`src/rtl/pong_game_ctrl.sv`:
```
// rtl/pong_game_ctrl.sv - frame-synchronous pong ball, paddle, score and serve/play/point/over sequencing
module pong_game_ctrl #(
  parameter int H_ACTIVE      = 800,
  parameter int V_ACTIVE      = 600,
  parameter int PADDLE_H      = 80,
  parameter int PADDLE_W      = 10,
  parameter int PADDLE_MARGIN = 16,
  parameter int PADDLE_STEP   = 4,
  parameter int BALL_SIZE     = 8,
  parameter int BALL_SPEED    = 2,
  parameter int WIN_SCORE     = 9,
  parameter int SERVE_FRAMES  = 60
) (
  input  logic        CLK40MHZ,
  input  logic        rst_n,
  input  logic [11:0] Hindex,
  input  logic [11:0] Vindex,
  input  logic        btnU,
  input  logic        btnD,
  input  logic        btnL,
  input  logic        btnR,
  output logic [11:0] ball_x,
  output logic [11:0] ball_y,
  output logic [11:0] paddle_l_y,
  output logic [11:0] paddle_r_y,
  output logic [3:0]  score_l,
  output logic [3:0]  score_r,
  output logic [1:0]  game_state,
  output logic        frame_tick
);
  localparam logic [11:0] HA   = 12'(H_ACTIVE);
  localparam logic [11:0] VA   = 12'(V_ACTIVE);
  localparam logic [11:0] PH   = 12'(PADDLE_H);
  localparam logic [11:0] STEP = 12'(PADDLE_STEP);
  localparam logic [11:0] BSZ  = 12'(BALL_SIZE);
  localparam logic [11:0] SPD  = 12'(BALL_SPEED);
  localparam logic [11:0] LX   = 12'(PADDLE_MARGIN + PADDLE_W);
  localparam logic [11:0] RX   = 12'(H_ACTIVE - PADDLE_MARGIN - PADDLE_W);
  localparam logic [11:0] PMAX = 12'(V_ACTIVE - PADDLE_H);
  localparam logic [11:0] BX0  = 12'((H_ACTIVE - BALL_SIZE) / 2);
  localparam logic [11:0] BY0  = 12'((V_ACTIVE - BALL_SIZE) / 2);
  localparam logic [11:0] PY0  = 12'((V_ACTIVE - PADDLE_H) / 2);
  localparam logic [3:0]  WIN  = 4'(WIN_SCORE);
  localparam int          CW   = $clog2(SERVE_FRAMES + 1);
  localparam logic [CW-1:0] SERVE_LAST = CW'(SERVE_FRAMES - 1);

  typedef enum logic [1:0] {SERVE = 2'd0, PLAY = 2'd1, POINT = 2'd2, OVER = 2'd3} state_t;

  state_t        state, state_nxt;
  logic [3:0]    btn_meta, btn_sync;
  logic          up_l, dn_l, up_r, dn_r;
  logic          dx_right, dy_down, scorer_left, armed;
  logic [CW-1:0] serve_cnt, cnt_nxt;
  logic [11:0]   bx_nxt, by_nxt, pl_nxt, pr_nxt;
  logic [3:0]    sl_nxt, sr_nxt, sl_inc, sr_inc;
  logic          dx_nxt, dy_nxt, scorer_nxt, armed_nxt;
  logic          ovl_l, ovl_r;

  assign {up_l, dn_l, up_r, dn_r} = btn_sync;
  assign game_state = state;
  assign sl_inc = score_l + 4'd1;
  assign sr_inc = score_r + 4'd1;
  // Overlap deliberately uses the paddle positions from before this tick's move
  assign ovl_l = (ball_y + BSZ > paddle_l_y) && (ball_y < paddle_l_y + PH);
  assign ovl_r = (ball_y + BSZ > paddle_r_y) && (ball_y < paddle_r_y + PH);

  function automatic logic [11:0] step_paddle(input logic [11:0] y, input logic up, input logic dn);
    logic [11:0] r;
    r = y;
    if (up && !dn)      r = (y <= STEP) ? 12'd0 : y - STEP;
    else if (dn && !up) r = (y + STEP >= PMAX) ? PMAX : y + STEP;
    return r;
  endfunction

  always_ff @(posedge CLK40MHZ or negedge rst_n) begin
    if (!rst_n) begin
      btn_meta   <= '0;
      btn_sync   <= '0;
      frame_tick <= 1'b0;
    end else begin
      btn_meta   <= {btnU, btnD, btnL, btnR};
      btn_sync   <= btn_meta;
      frame_tick <= (Hindex == 12'd0) && (Vindex == VA);
    end
  end

  always_ff @(posedge CLK40MHZ or negedge rst_n) begin
    if (!rst_n) begin
      state       <= SERVE;
      ball_x      <= BX0;
      ball_y      <= BY0;
      dx_right    <= 1'b1;
      dy_down     <= 1'b1;
      paddle_l_y  <= PY0;
      paddle_r_y  <= PY0;
      score_l     <= '0;
      score_r     <= '0;
      serve_cnt   <= '0;
      armed       <= 1'b0;
      scorer_left <= 1'b0;
    end else if (frame_tick) begin
      state       <= state_nxt;
      ball_x      <= bx_nxt;
      ball_y      <= by_nxt;
      dx_right    <= dx_nxt;
      dy_down     <= dy_nxt;
      paddle_l_y  <= pl_nxt;
      paddle_r_y  <= pr_nxt;
      score_l     <= sl_nxt;
      score_r     <= sr_nxt;
      serve_cnt   <= cnt_nxt;
      armed       <= armed_nxt;
      scorer_left <= scorer_nxt;
    end
  end

  always_comb begin
    state_nxt  = state;
    bx_nxt     = ball_x;
    by_nxt     = ball_y;
    dx_nxt     = dx_right;
    dy_nxt     = dy_down;
    pl_nxt     = paddle_l_y;
    pr_nxt     = paddle_r_y;
    sl_nxt     = score_l;
    sr_nxt     = score_r;
    cnt_nxt    = serve_cnt;
    armed_nxt  = armed;
    scorer_nxt = scorer_left;

    if (state == SERVE || state == PLAY) begin
      pl_nxt = step_paddle(paddle_l_y, up_l, dn_l);
      pr_nxt = step_paddle(paddle_r_y, up_r, dn_r);
    end

    case (state)
      SERVE: begin
        bx_nxt = BX0;
        by_nxt = BY0;
        if (serve_cnt == SERVE_LAST) begin
          state_nxt = PLAY;
          cnt_nxt   = '0;
        end else begin
          cnt_nxt = serve_cnt + CW'(1);
        end
      end
      PLAY: begin
        if (!dy_down) begin
          if (ball_y <= SPD) begin
            by_nxt = 12'd0;
            dy_nxt = 1'b1;
          end else begin
            by_nxt = ball_y - SPD;
          end
        end else if (ball_y + BSZ + SPD >= VA) begin
          by_nxt = VA - BSZ;
          dy_nxt = 1'b0;
        end else begin
          by_nxt = ball_y + SPD;
        end

        // A ball already past a paddle face keeps going until it reaches the edge
        if (!dx_right) begin
          if (ball_x >= LX && ball_x <= LX + SPD && ovl_l) begin
            bx_nxt = LX;
            dx_nxt = 1'b1;
          end else if (ball_x <= SPD) begin
            bx_nxt     = 12'd0;
            scorer_nxt = 1'b0;
            state_nxt  = POINT;
          end else begin
            bx_nxt = ball_x - SPD;
          end
        end else begin
          if (ball_x + BSZ <= RX && ball_x + BSZ + SPD >= RX && ovl_r) begin
            bx_nxt = RX - BSZ;
            dx_nxt = 1'b0;
          end else if (ball_x + BSZ + SPD >= HA) begin
            bx_nxt     = HA - BSZ;
            scorer_nxt = 1'b1;
            state_nxt  = POINT;
          end else begin
            bx_nxt = ball_x + SPD;
          end
        end
      end
      POINT: begin
        if (scorer_left) sl_nxt = sl_inc;
        else             sr_nxt = sr_inc;
        if ((scorer_left ? sl_inc : sr_inc) == WIN) begin
          state_nxt = OVER;
        end else begin
          state_nxt = SERVE;
          bx_nxt    = BX0;
          by_nxt    = BY0;
          dx_nxt    = scorer_left;
          cnt_nxt   = '0;
        end
      end
      OVER: begin
        if (btn_sync == 4'b0000) begin
          armed_nxt = 1'b1;
        end else if (armed) begin
          armed_nxt = 1'b0;
          sl_nxt    = '0;
          sr_nxt    = '0;
          bx_nxt    = BX0;
          by_nxt    = BY0;
          pl_nxt    = PY0;
          pr_nxt    = PY0;
          cnt_nxt   = '0;
          state_nxt = SERVE;
        end
      end
      default: ;
    endcase
  end
endmodule

```
`config.mk`:
```
export PLATFORM = asap7
export DESIGN_NAME = pong_game_ctrl
export DESIGN_NICKNAME = d
export VERILOG_FILES = /design/src/rtl/pong_game_ctrl.sv
export SDC_FILE = /design/constraint.sdc
export NUM_CORES = 1
export LEC_CHECK = 0
export ABC_AREA = 1
export BUFFER_PORTS_ARGS = -buffer_cell BUFx4_ASAP7_75t_R
export CORE_UTILIZATION = 45
export CORNER = TC
export CTS_CLUSTER_SIZE = 28
export DETAILED_ROUTE_END_ITERATION = 12
export GPL_ROUTABILITY_DRIVEN = 0
export PLACE_DENSITY_LB_ADDON = 0.15
export REMOVE_ABC_BUFFERS = 1
export SETUP_SLACK_MARGIN = 2.0
export SLEW_MARGIN = 0
export SYNTH_ARGS = -nofsm -noshare
export SYNTH_HDL_FRONTEND = slang
export SYNTH_SLANG_ARGS = --single-unit
```
`constraint.sdc`:
```
# times in ps, capacitances in fF
create_clock -name CLK40MHZ -period 725 [get_ports CLK40MHZ]
set_input_delay 36.25 -clock CLK40MHZ [delete_from_list [all_inputs] [get_ports CLK40MHZ]]
set_output_delay 36.25 -clock CLK40MHZ [all_outputs]
set_load 1 [all_outputs]
```
Yosys cells after proc, flatten, opt, wreduce, memory -nomap -nowiden
Cells that the tools add are included.
{"block": "totals", "out_inout_bits": 59, "regBits": 77, "word_cells": 167, "in_bits": 30}
{"block": "classes", "reduce_logical": 32, "magnitude_cmp": 16, "n_addsub": 17, "mux": 68, "eq_ne": 19}
{"operator": "12-bit two-way mux", "count": 30}
{"operator": "12-bit case mux with 4 select lines", "count": 2}
{"operator": "12-bit by 10-bit >= comparator with 1-bit output, second input constant", "count": 5}
{"operator": "12-bit by 2-bit adder with 12-bit output, second input constant", "count": 4}
{"operator": "12-bit by 3-bit adder with 12-bit output, second input constant", "count": 2}
{"operator": "12-bit by 4-bit adder with 12-bit output, second input constant", "count": 2}
{"operator": "12-bit by 7-bit adder with 12-bit output, second input constant", "count": 2}
{"operator": "12-bit > comparator", "count": 2}
{"operator": "12-bit by 2-bit <= comparator with 1-bit output, second input constant", "count": 2}
{"operator": "12-bit by 3-bit <= comparator with 1-bit output, second input constant", "count": 2}
{"operator": "12-bit less-than comparator", "count": 2}
{"operator": "6-bit two-way mux", "count": 4}
{"operator": "12-bit by 2-bit subtractor with 12-bit output, second input constant", "count": 2}
{"operator": "12-bit by 3-bit subtractor with 12-bit output, second input constant", "count": 2}
{"operator": "4-bit two-way mux", "count": 5}
{"operator": "2-bit two-way mux", "count": 9}
{"operator": "6-bit case mux with 3 select lines", "count": 1}
{"operator": "4-bit case mux with 2 select lines", "count": 2}
{"operator": "5-bit AND reduction", "count": 3}
{"operator": "2-bit inequality test, second input constant", "count": 7}
{"operator": "1-bit two-way mux", "count": 13}
{"operator": "12-bit by 10-bit == test with 1-bit output, second input constant", "count": 1}
{"operator": "12-bit by 5-bit >= comparator with 1-bit output, second input constant", "count": 1}
{"operator": "12-bit by 10-bit <= comparator with 1-bit output, second input constant", "count": 1}
{"operator": "25 further kinds", "count": 46}

Depth between registers and ports, before layout
Gate-level depths: netlist (run 1).
{"block": "logic_depth", "word_depth": 9, "ltp_mapped": 15, "mapped_depth_nobuf": 14}

Least setup slack after synthesis (run 1)
Ideal clock, no wire load.
{"block": "synth_timing", "kind": "reg2reg", "start": "reg ball_x[4]", "end": "reg state[0] (netlist: game_state[0])", "arrival_ps": 368.5, "synth_period_minus_slack_ps": 387.4, "setup_slack_ps": 337.6, "path_buffers": 0, "setup_time_ps": 18.8, "stages_incl_launch_ff": 14, "path_cell_list": "DFFASRHQNx1 -> NOR2x2 -> NAND3x2 -> NOR2x2 -> NAND2x1 -> OAI21x1 -> NAND2x2 -> NOR2x1 -> OAI21x1 -> NOR2x2 -> NOR2x2 -> OAI21x1 -> NAND2x1 -> OA21x2"}
{"block": "synth_between", "elab_chain_cells": 7, "word_cells_on_any_way": 17, "cone_classes": "add/sub: 2; order compare: 6; eq/ne: 4; reduce/logical: 5"}
{"element": "start: declaration", "line_no": "22", "source": "output logic [11:0] ball_x,"}
{"element": "start signal: assignment", "line_no": "103", "source": "ball_x <= bx_nxt;"}
{"element": "12-bit by 4-bit adder with 12-bit output", "line_no": "175, 178"}
{"element": "12-bit by 2-bit adder with 12-bit output", "line_no": "175, 178"}
{"element": "12-bit by 10-bit >= comparator with 1-bit output", "line_no": "175", "source": "if (ball_x + BSZ <= RX && ball_x + BSZ + SPD >= RX && ovl_r) begin"}
{"element": "1-bit logical AND (2 in a row)", "line_no": "175"}
{"element": "3-bit inequality test (no source line)"}
{"element": "8-bit AND reduction (no source line) *"}
{"element": "end signal: assignment", "line_no": "102", "source": "state <= state_nxt;"}
{"element": "end: declaration", "line_no": "49", "source": "state_t state, state_nxt;"}
Every way passes the cells marked *; elsewhere a longest branch is shown, timed or not.
A chain may end at the register's enable or synchronous reset.

Worst setup path after layout (run 1)
{"block": "layout_timing", "start": "reg state[1] (netlist: game_state[1])", "end": "reg state[1] (netlist: game_state[1])"}
{"block": "layout_between", "elab_chain_cells": 3, "word_cells_on_any_way": 13, "cone_classes": "eq/ne: 10; mux: 1; reduce/logical: 2"}
{"element": "2-bit by 1-bit == test with 1-bit output, or another cell as far along", "line_no": "136", "source": "case (state)"}
{"element": "3-bit by 2-bit inequality test with 1-bit output (no source line), or another cell as far along"}
{"element": "8-bit AND reduction (no source line)"}
Several ways; a longest one is shown, not always the timed one.

==> impl_metrics.env, run 1 <==
export IMPL_period_share_pct=66.0
export IMPL_finalCriticalPeriod_ps=478
export IMPL_die_x_um=18.6
export IMPL_coreArea_um2=273
export IMPL_leakage_nw=140
export IMPL_first_global_vias=8585
export IMPL_wire_per_inst_um=2.17
export IMPL_synth_area_um2=124
export IMPL_cts_max_path_buffers=2
export IMPL_max_cap_violations=0
export IMPL_finalSetupTns_ps=0
export IMPL_viasPerCell=7.18
export IMPL_synth_comb_area_leader="simple AND/OR/NAND/NOR gates"
export IMPL_ctsResizeCount=0
export IMPL_fmax_mhz=2090
export IMPL_drive_gt1_share_pct=25.0
export IMPL_io_buffers=86
export IMPL_final_max_slew_viol_count=0
export IMPL_hold_buffers=8
export IMPL_post_place_ws_ps=249
export IMPL_cts_buffers=9
export IMPL_synth_distinct_cells=45
export IMPL_finalSetupViolations=0
export IMPL_setup_ws_ps=247
export IMPL_hold_viol=1
export IMPL_post_cts_setup_buffers=0
export IMPL_dp_hpwl_um=2270
export IMPL_vias=9567
export IMPL_fin_nets=1236
export IMPL_synth_async_reset_ratio_pct=100
export IMPL_synth_flop_cell="DFFASRHQNx1"
export IMPL_remaining_drc_errors=0
export IMPL_cellPowerDensity_mw_per_mm2=1190
export IMPL_tightest_slew_ps=228
export IMPL_synth_area_leader_cell="DFFASRHQNx1"
export IMPL_max_stage_delay_ps=102
export IMPL_cp_common_cell="INVx1"
export IMPL_clock_root_buffer="BUFx4"
export IMPL_drt_iter0_markers=191
export IMPL_synth_top_area_share_pct=22.8
export IMPL_grt_use_total_pct=10.1
export IMPL_fillerInstances=1558
export IMPL_netlist_top_cells_area="DFFASRHQNx1 (23%), NAND2x1 (9.5%), NOR2x1 (8.9%), XOR2x2 (7.3%), OAI21x1 (6.3%)"
export IMPL_worstPathRequired_ps=792
export IMPL_slew_limit_headroom_pct=28.9
export IMPL_grt_max_degree=76
export IMPL_whs_ps=-1.55
export IMPL_synth_xor_area_share_pct=7.87
export IMPL_ant_nets=0
export IMPL_r2r_start="game_state[1]"
export IMPL_synth_compound_area_share_pct=27.1
export IMPL_grt_ovfl_total=0
export IMPL_crit_type="flop to flop"
export IMPL_ys_seq_area_share_pct=22.8
export IMPL_ir_worst_vdd_uv=681
export IMPL_arrival_ps=545
export IMPL_critical_path_startpoint="game_state[1]"
export IMPL_die_y_um=18.6
export IMPL_synthTopCellsByCount="INVx1 (142), NAND2x1 (135), NOR2x1 (126)"
export IMPL_startpoint_type="flop"
export IMPL_insertion_delay_ps=66
export IMPL_yosys_area_share_adder_pct=0.422
export IMPL_dpl_cell_count=1308
export IMPL_boundaryPins=89
export IMPL_cts_tree="built"
export IMPL_crit_path_max_fanout=24
export IMPL_yosysMostFrequentCell="INVx1"
export IMPL_num_antenna_cells=0
export IMPL_slowest_stage="INVx1"
export IMPL_hp_class="primary input to asynchronous set/reset pin"
export IMPL_wirelength_um=2890
export IMPL_clk_pin_slew_ps=28
export IMPL_synth_simple_area_share_pct=32.3
export IMPL_violations="negative hold slack"
export IMPL_yosys_register_bits=75
export IMPL_firstDrtPassIters=4
export IMPL_syn2layout_area_growth_pct=11.2
export IMPL_grt_pass1_wl_um=4490
export IMPL_run_status="finished, violations left"
export IMPL_rsz0062_at_grt="no"
export IMPL_htreeDepth=3
export IMPL_postSynthCellCount=1073
export IMPL_initial_utilization_pct=45.6
export IMPL_cp_end_kind="flop"
export IMPL_cts_sinks=75
export IMPL_synth_warning_count=1
export IMPL_num_rows=61
export IMPL_die_area_um2=347
export IMPL_finalNonFillerCells=1332
export IMPL_synth_area_per_cell_um2=0.116
export IMPL_worstPathCellList="BUFx3 > NOR2x1 > INVx1 > OA21x2 > INVx1 > NOR2x1 > INVx1 > OR3x1 > AND2x2"
export IMPL_fin_skew_ps=5.26
-- kinds of logic after synthesis --
kind of cell	count (synthesis)
XOR/XNOR	61
AND/OR/NAND/NOR	415
AO/OA/AOI/OAI	302
flip-flops	75
buffers and inverters	214
adder cells (fa/ha/maj)	4
other	2
-- state kept, by name (all words and copies together) (netlist names) --
name / count
armed: 1
ball_x: 11
ball_y: 11
btn_meta: 4
btn_sync: 4
dx_right: 1
dy_down: 1
frame_tick: 1
game_state: 2
paddle_l_y: 12
paddle_r_y: 12
score_l: 4
score_r: 4
scorer_left: 1
serve_cnt: 6
-- cell type report --
| class | instances | area (um^2) | area share, % |
|---|---|---|---|
| multi-input cells | 782 | 84.3 | 60.9 |
| flip-flops and latches | 75 | 28.4 | 20.5 |
| repair buffers | 99 | 9.78 | 7.07 |
| inverters | 162 | 7.44 | 5.37 |
| well taps | 122 | 3.56 | 2.57 |
| tie cells | 77 | 3.37 | 2.43 |
| clock buffers | 10 | 1.12 | 0.811 |
| clock inverters | 5 | 0.452 | 0.327 |
-- path summary, 6_finish.rpt --
path	cells past startpoint	to	slack (ps)
setup / recovery	9	game_state[1]	247
hold / removal	1	ball_y[2]	-2
setup reg to reg	9	game_state[1]	247
hold reg to reg	1	btn_sync[2]	44
max in group asynchronous	1	paddle_l_y[8]	617
min in group CLK40MHZ	3	frame_tick	5
-- metal layers --
layer  up-vias  wire [um]  track usage (%)
M1        3699          -                -
M2        5321       1210             25.3
M3         480       1380             20.0
M4          67        249             2.32
M5           0         56             1.60
M6           0          0                0
M7           -          0                0
-- through the flow --
stage                     util [%]  hold WS, ps  cell area [um^2]  total power, W
after global routing          50.7      0.00215               138        0.000171
after detailed placement      49.9         47.7               136       0.0000860
after CTS                     50.7         1.34               138        0.000166
after global placement        49.9         47.2               136       0.0000860
after floorplan                  -         9.58               124       0.0000785
final                         50.7        -1.55               138        0.000165
-- where the power goes --
part           leakage [nW]  internal, W  switching (W)  total [W]
sequential             10.8    0.0000689    0.000000370  0.0000693
combinational           127   0.00000586     0.00000924  0.0000152
clock                  1.92    0.0000318      0.0000487  0.0000805
-- layout by cell type (no fill, tap or decap), types with 34 or more instances in the layout --
cell,count
AND2x2,38
AO21x1,85
AOI21x1,50
BUFx4,95
DFFASRHQNx1,75
INVx1,142
NAND2x1,135
NOR2x1,126
OA21x2,34
OAI21x1,67
TIEHIx1,75
XOR2x2,57
-- worst max-delay path, delay by kind of cell, from the launching register on --
kind,cells,cell delay (ps)
and+or+nand+nor,4,194
DFF,1,58
buffers and inverters,4,181
AOI/OAI and AO/OA,1,34
Power figures use the tool's default switching activity.
==> inputs of run 2 (changes only) <==
--- a/config.mk
+++ b/config.mk
@@ -5,7 +5,7 @@
 export SDC_FILE = /design/constraint.sdc
 export NUM_CORES = 1
 export LEC_CHECK = 0
-export ABC_AREA = 1
+export ABC_AREA = 0
 export BUFFER_PORTS_ARGS = -buffer_cell BUFx4_ASAP7_75t_R
 export CORE_UTILIZATION = 45
 export CORNER = TC
==> constraint.sdc (replaced) <==
# times in ps, capacitances in fF
create_clock -name CLK40MHZ -period 490 [get_ports CLK40MHZ]
set_input_delay 24.5 -clock CLK40MHZ [delete_from_list [all_inputs] [get_ports CLK40MHZ]]
set_output_delay 24.5 -clock CLK40MHZ [all_outputs]
set_load 1 [all_outputs]
==> run 2 against run 1 <==
Area after synthesis fell by 12%. Sequential cell count stayed put. Utilization up 1.7 points. Clock skew increased by 0.38 ps. Worst hold slack better by 0.17 ps. Worst setup slack got worse by 180 ps. Count of clock-buffer cells in the layout increased by 2. Total power is 54% higher. Final cell count shrank 11%. Die area shrank 10%. The flow still finishes with violations (negative hold slack). First-iteration DRC count up 26%. Register-to-register slack worse by 180 ps. Largest cell class unchanged.
==> impl_metrics.env, run 2 <==
export IMPL_grt_use_total_pct=11.6
export IMPL_intPower_w=0.000168
export IMPL_final_common_cell="INVx1"
export IMPL_die_x_um=17.6
export IMPL_max_stage_delay_ps=89
export IMPL_drive_gt1_share_pct=36.0
export IMPL_die_y_um=17.6
export IMPL_first_global_vias=8365
export IMPL_drt_iter0_markers=241
export IMPL_max_cap_violations=0
export IMPL_die_area_um2=311
export IMPL_num_antenna_cells=0
export IMPL_top_regs="paddle_l_y x12, paddle_r_y x12"
export IMPL_r2r_end="ball_x[4]"
export IMPL_ant_nets=0
export IMPL_synth_area_leader_cell="DFFASRHQNx1"
export IMPL_crit_type="flop to flop"
export IMPL_mostFrequentLayoutCells="INVx1 (98), BUFx4 (95), AO21x1 (89)"
export IMPL_synth_simple_area_share_pct=25.2
export IMPL_synth_distinct_cells=44
export IMPL_rsz0062_at_grt="no"
export IMPL_dr_wl_m3_um=1400
export IMPL_synth_area_um2=110
export IMPL_ys_seq_area_share_pct=25.8
export IMPL_worstPathCellList="OR5x1 > BUFx3 > OA21x2 > AO21x1 > OA21x2 > OA21x2 > AO221x1 > AND3x2 > AO221x1 > AO32x1"
export IMPL_whs_ps=-1.37
export IMPL_synth_comb_area_leader="compound AO/OA/AOI/OAI gates"
export IMPL_routed_wl_m4_um=350
export IMPL_grt_max_degree=76
export IMPL_grt_ovfl_total=0
export IMPL_yosysMostFrequentCell="INVx1"
export IMPL_cts_buffers=9
export IMPL_grt_pass1_wl_um=4560
export IMPL_routed_top_layer="M5"
export IMPL_cp_end_kind="flop"
export IMPL_yosys_register_bits=75
export IMPL_firstDrtPassIters=4
export IMPL_synth_warning_count=1
export IMPL_fmax_mhz=2350
export IMPL_total_power_w=0.000255
export IMPL_dp_hpwl_um=2170
export IMPL_io_buffers=86
export IMPL_period_share_pct=87.0
export IMPL_synthTopCellsByCount="INVx1 (98), AO21x1 (89), DFFASRHQNx1 (75)"
export IMPL_worstPathRequired_ps=553
export IMPL_fin_nets=1095
export IMPL_hold_viol=1
export IMPL_synth_compound_area_share_pct=31.4
export IMPL_wire_per_inst_um=2.50
export IMPL_num_rows=57
export IMPL_vias=9642
export IMPL_routedLengthm2_um=1170
export IMPL_swShare_pct=33.9
export IMPL_fillerInstances=1379
export IMPL_yosys_area_share_adder_pct=0.716
export IMPL_boundaryPins=89
export IMPL_reg2reg_depth=10
export IMPL_run_status="finished, violations left"
export IMPL_ir_worst_vdd_uv=1460
export IMPL_syn2layout_area_growth_pct=14.3
export IMPL_cts_tree="built"
export IMPL_slew_limit_headroom_pct=23.5
export IMPL_htreeDepth=3
export IMPL_cp_common_cell="OA21x2"
export IMPL_arrival_ps=489
export IMPL_insertion_delay_ps=66
export IMPL_hp_class="primary input to asynchronous set/reset pin"
export IMPL_wirelength_um=2960
export IMPL_violations="negative hold slack"
export IMPL_synth_top_area_share_pct=25.8
export IMPL_cts_max_path_buffers=2
export IMPL_finalSetupViolations=0
export IMPL_startpoint_type="flop"
export IMPL_clock_root_buffer="BUFx4"
export IMPL_comb_power_share_pct=9.0
export IMPL_synth_async_reset_ratio_pct=100
export IMPL_remaining_drc_errors=0
export IMPL_p_seq_share_pct=40.5
export IMPL_synth_flop_cell="DFFASRHQNx1"
export IMPL_cts_sinks=75
export IMPL_p_sw_w=0.0000864
export IMPL_clk_pin_slew_ps=26
export IMPL_initial_utilization_pct=45.8
export IMPL_rrSetupSlack_ps=64
export IMPL_postSynthCellCount=917
export IMPL_netlist_top_cells_area="DFFASRHQNx1 (26%), AO21x1 (7.1%), XNOR2x2 (6.1%), OA21x2 (5.6%), BUFx2 (4.7%)"
export IMPL_viasPerCell=8.14
export IMPL_slowest_stage="OR5x1"
export IMPL_cellPowerDensity_mw_per_mm2=2030
export IMPL_tightest_slew_ps=245
export IMPL_finalCriticalPeriod_ps=426
export IMPL_r2r_start="ball_y[7]"
export IMPL_synth_xor_area_share_pct=7.58
export IMPL_leakage_nw=133
export IMPL_coreArea_um2=240
export IMPL_fin_skew_ps=5.64
export IMPL_synth_area_per_cell_um2=0.120
export IMPL_crit_path_max_fanout=10
export IMPL_pwr_share_clk_pct=50.5
export IMPL_final_max_slew_viol_count=0
-- run 2: cell types whose count changed after synthesis, sizes merged, moves of 24 or more --
cell   change
XOR2      -48
BUF       +24
OR2       +24
OA21      +26
OR3       +31
INV       -64
NOR2     -104
NAND2    -103
OAI21     -40
AOI21     -29
XNOR2     +39
-- run 2: logic make-up (layout without fill, tap and decap cells) --
family	after synthesis	in the layout
DFF	75	75
and+or+nand+nor	299	299
buffers and inverters	174	252
AOI/OAI and AO/OA	309	309
other	2	77
xor gates and xnor gates	52	52
adders and majority gates	6	6
-- run 2: power by group through the flow --
stage	logic [W]	registers, W	clock network [W]
CTS	0.0000228	0.000103	0.000132
global placement	0.0000208	0.000107	0
floorplan	0.0000100	0.000107	0
global route	0.0000243	0.000103	0.000137
finish	0.0000229	0.000103	0.000129
detailed placement	0.0000209	0.000107	0
-- run 2: metal layers --
metal | GRT usage [%] | up-vias
M5 | 1.65 | 0
M4 | 2.85 | 48
M1 | - | 3533
M6 | 0 | 0
M2 | 29.7 | 5376
M3 | 22.2 | 685
M7 | 0 | -
-- run 2: critical path, delay by kind of cell (launching register included) --
family                 cells  cell delay [ps]
AO/OA/AOI/OAI              7              196
AND/OR/NAND/NOR            2              117
flip-flops                 1               65
buffers and inverters      1               42
-- run 2: metrics by stage --
step           TNS [ps]  setup WS, ps  area [um^2]  utilization, %  instances
2_1_floorplan     -17.9         -17.9          107               -        916
3_3_place_gp          0          72.0          123            51.1       1152
3_5_place_dp          0          69.0          123            51.1       1152
4_1_cts               0          66.5          126            52.4       1184
5_1_grt               0          56.7          126            52.4       1184
6_report              0          63.7          126            52.4       1184
-- run 2: how the worst max path moves through the flow --
stage | start | end | slack (ps) | cells after the start
6_report | ball_y[7] | ball_x[4] | 64 | 10
2_1_floorplan | game_state[1] | serve_cnt[5] | -18 | 7
5_1_grt | ball_y[7] | ball_x[4] | 57 | 10
3_3_place_gp | ball_y[7] | ball_x[4] | 72 | 10
4_1_cts | ball_y[7] | ball_x[4] | 67 | 10
3_5_place_dp | ball_y[7] | ball_x[4] | 69 | 10
-- run 2: what timing repair did --
item,CTS,global route
setup buffers,0,0
hold endpoints to repair,15,0
resized for setup,0,0
hold buffers,16,0
-- run 2: final cells by class --
class                   instances  area [um^2]  area share (%)
tie cells                      77         3.37            2.68
clock inverters                 4        0.379           0.301
clock buffers                  12         1.40            1.11
repair buffers                138         13.2            10.5
flip-flops and latches         75         28.4            22.6
well taps                     114         3.32            2.64
multi-input cells             666         71.4            56.8
inverters                      98         4.29            3.41
==> inputs of run 3 (changes only) <==
--- a/config.mk
+++ b/config.mk
@@ -12,8 +12,7 @@
 export CTS_CLUSTER_SIZE = 28
 export DETAILED_ROUTE_END_ITERATION = 12
 export GPL_ROUTABILITY_DRIVEN = 0
-export PLACE_DENSITY_LB_ADDON = 0.15
-export REMOVE_ABC_BUFFERS = 1
+export PLACE_DENSITY_LB_ADDON = 0.12
 export SETUP_SLACK_MARGIN = 2.0
 export SLEW_MARGIN = 0
 export SYNTH_ARGS = -nofsm -noshare
==> run 3 against run 2 <==
The flow now finishes without violations. Non-clock buffer count did not move. Sequential power barely moved. Maximum frequency fell by 0.94%. Worst setup slack got worse by 4.0 ps. Register-to-register slack got worse by 4 ps. Global-route usage barely moved. Clock power fell by 4%. Worst hold slack improved by 5.4 ps. Design area did not move. Count of clock-buffer cells in the layout did not move. Largest power group unchanged.
==> impl_metrics.env, run 3 (synthesis results as in run 2) <==
export IMPL_dpl_cell_count=1150
export IMPL_cts_max_path_buffers=2
export IMPL_syn2layout_area_growth_pct=14.3
export IMPL_finalCriticalPeriod_ps=430
export IMPL_finalSetupTns_ps=0
export IMPL_fmax_mhz=2320
export IMPL_max_cap_violations=0
export IMPL_initial_utilization_pct=45.8
export IMPL_cellPowerDensity_mw_per_mm2=2000
export IMPL_p_sw_w=0.0000884
export IMPL_ff_latch_area_um2=28.4
export IMPL_tightest_slew_ps=128
export IMPL_num_rows=57
export IMPL_num_antenna_cells=0
export IMPL_rrSetupSlack_ps=60
export IMPL_hp_class="primary input to asynchronous set/reset pin"
export IMPL_intPower_w=0.000163
export IMPL_finalNonFillerCells=1184
export IMPL_grt_max_degree=35
export IMPL_ctsResizeCount=0
export IMPL_swShare_pct=35.2
export IMPL_die_y_um=17.6
export IMPL_finalSetupViolations=0
export IMPL_grt_use_total_pct=11.6
export IMPL_grt_pass1_wl_um=4540
export IMPL_placed_area_um2=123
export IMPL_drt_iter0_markers=254
export IMPL_first_global_vias=8274
export IMPL_fin_area_um2=126
export IMPL_slowest_stage="DFFASRHQNx1"
export IMPL_die_area_um2=311
export IMPL_top_regs="paddle_l_y x12, paddle_r_y x12"
export IMPL_die_x_um=17.6
export IMPL_remaining_drc_errors=0
export IMPL_drive_gt1_share_pct=36.0
export IMPL_comb_power_share_pct=9.6
export IMPL_timing_critical_path_buf_inv=1
export IMPL_clk_pin_slew_ps=28
export IMPL_whs_ps=4.06
export IMPL_p_seq_share_pct=41.0
export IMPL_firstDrtPassIters=4
export IMPL_final_max_slew_viol_count=0
export IMPL_reg2reg_depth=10
export IMPL_r2r_start="ball_y[5]"
export IMPL_crit_type="flop to flop"
export IMPL_viasPerCell=8.14
export IMPL_arrival_ps=479
export IMPL_mostFrequentLayoutCells="INVx1 (98), BUFx4 (95), AO21x1 (89)"
export IMPL_run_status="complete, no violations"
export IMPL_coreArea_um2=240
export IMPL_cts_tree="built"
export IMPL_rsz0062_at_grt="no"
export IMPL_slew_limit_headroom_pct=59.9
export IMPL_r2r_end="ball_x[4]"
export IMPL_leakage_nw=132
export IMPL_crit_cells=10
export IMPL_fin_skew_ps=5.61
export IMPL_cp_endpoint="ball_x[4]"
export IMPL_critical_path_startpoint="ball_y[5]"
export IMPL_startpoint_type="flop"
export IMPL_worstPathCellList="BUFx3 > OR4x1 > XNOR2x2 > XNOR2x2 > OA21x2 > AO21x1 > AO221x1 > AND3x2 > AO221x1 > AO32x1"
export IMPL_pwr_share_clk_pct=49.4
export IMPL_wire_per_inst_um=2.54
export IMPL_insertion_delay_ps=67
export IMPL_clock_root_buffer="BUFx4"
export IMPL_cts_buffers=9
export IMPL_cp_end_kind="flop"
export IMPL_post_cts_setup_buffers=0
export IMPL_hold_viol=0
export IMPL_final_common_cell="INVx1"
export IMPL_total_power_w=0.000251
export IMPL_cts_sinks=75
export IMPL_worstPathRequired_ps=539
export IMPL_multi_input_area_um2=71.4
export IMPL_htreeDepth=3
export IMPL_ant_nets=0
export IMPL_boundaryPins=89
export IMPL_fillerInstances=1360
export IMPL_path_delay_family="compound AO/OA/AOI/OAI gates"
export IMPL_max_stage_delay_ps=65
export IMPL_fin_nets=1095
export IMPL_grt_ovfl_total=0
export IMPL_ir_worst_vdd_uv=1140
export IMPL_io_buffers=86
export IMPL_wirelength_um=3010
export IMPL_period_share_pct=87.8
export IMPL_dp_hpwl_um=2190
export IMPL_vias=9633
export IMPL_crit_path_max_fanout=18
[run 3: changes by cell type in the layout (fill, tap and decap cells not counted), moves of 2 or more]
| cell | change |
|---|---|
| INVx3 | -2 |
| INVx6 | -2 |
| INVx4 | +2 |
| BUFx2 | +3 |
[run 3: area by class of cell]
| type | instances | area share (%) |
|---|---|---|
| Clock inverter | 4 | 0.475 |
| Multi-Input combinational cell | 666 | 56.8 |
| Clock buffer | 12 | 1.01 |
| Tie cell | 77 | 2.68 |
| Timing Repair Buffer | 138 | 10.4 |
| Tap cell | 114 | 2.64 |
| Sequential cell | 75 | 22.6 |
| Inverter | 98 | 3.41 |
[run 3: how the worst min path moves through the flow]
stage | cells after the start | end | from
floorplan | 0 | ball_x[2] | rst_n
global placement | 1 | btn_meta[0] | btnR
detailed placement | 1 | btn_meta[2] | btnD
CTS | 3 | paddle_l_y[0] | rst_n
global route | 3 | paddle_l_y[0] | rst_n
finish | 3 | paddle_l_y[0] | rst_n
[run 3: what timing repair did]
action,4_1_cts,5_1_grt
endpoints found under the setup margin,0,0
endpoints found under the hold margin,43,0
hold buffers,18,0
[run 3: routing by layer]
layer | wire [um] | up-vias | GRT usage, %
M6 | 0 | 0 | 0
M3 | 1430 | 767 | 22.6
M1 | - | 3533 | -
M4 | 326 | 54 | 2.76
M5 | 55 | 0 | 1.79
M7 | 0 | - | 0
M2 | 1200 | 5279 | 29.3
[run 3: power by group through the flow]
stage | logic, W | registers (W) | clock network [W]
6_report | 0.0000240 | 0.000103 | 0.000124
5_1_grt | 0.0000255 | 0.000103 | 0.000132
4_1_cts | 0.0000239 | 0.000103 | 0.000127
3_5_place_dp | 0.0000216 | 0.000106 | 0
3_3_place_gp | 0.0000216 | 0.000106 | 0
2_1_floorplan | 0.0000111 | 0.000106 | 0
[run 3: worst min-delay path, cell delays in order]
cell   delay, ps
BUFx2         13
BUFx2         15
BUFx4         47
[run 3: per-stage QoR]
stage | util [%] | setup slack (ps)
floorplan | - | 92.8
global placement | 51.0 | 67.9
detailed placement | 51.0 | 67.2
CTS | 52.4 | 64.2
global route | 52.4 | 54.3
finish | 52.4 | 59.6
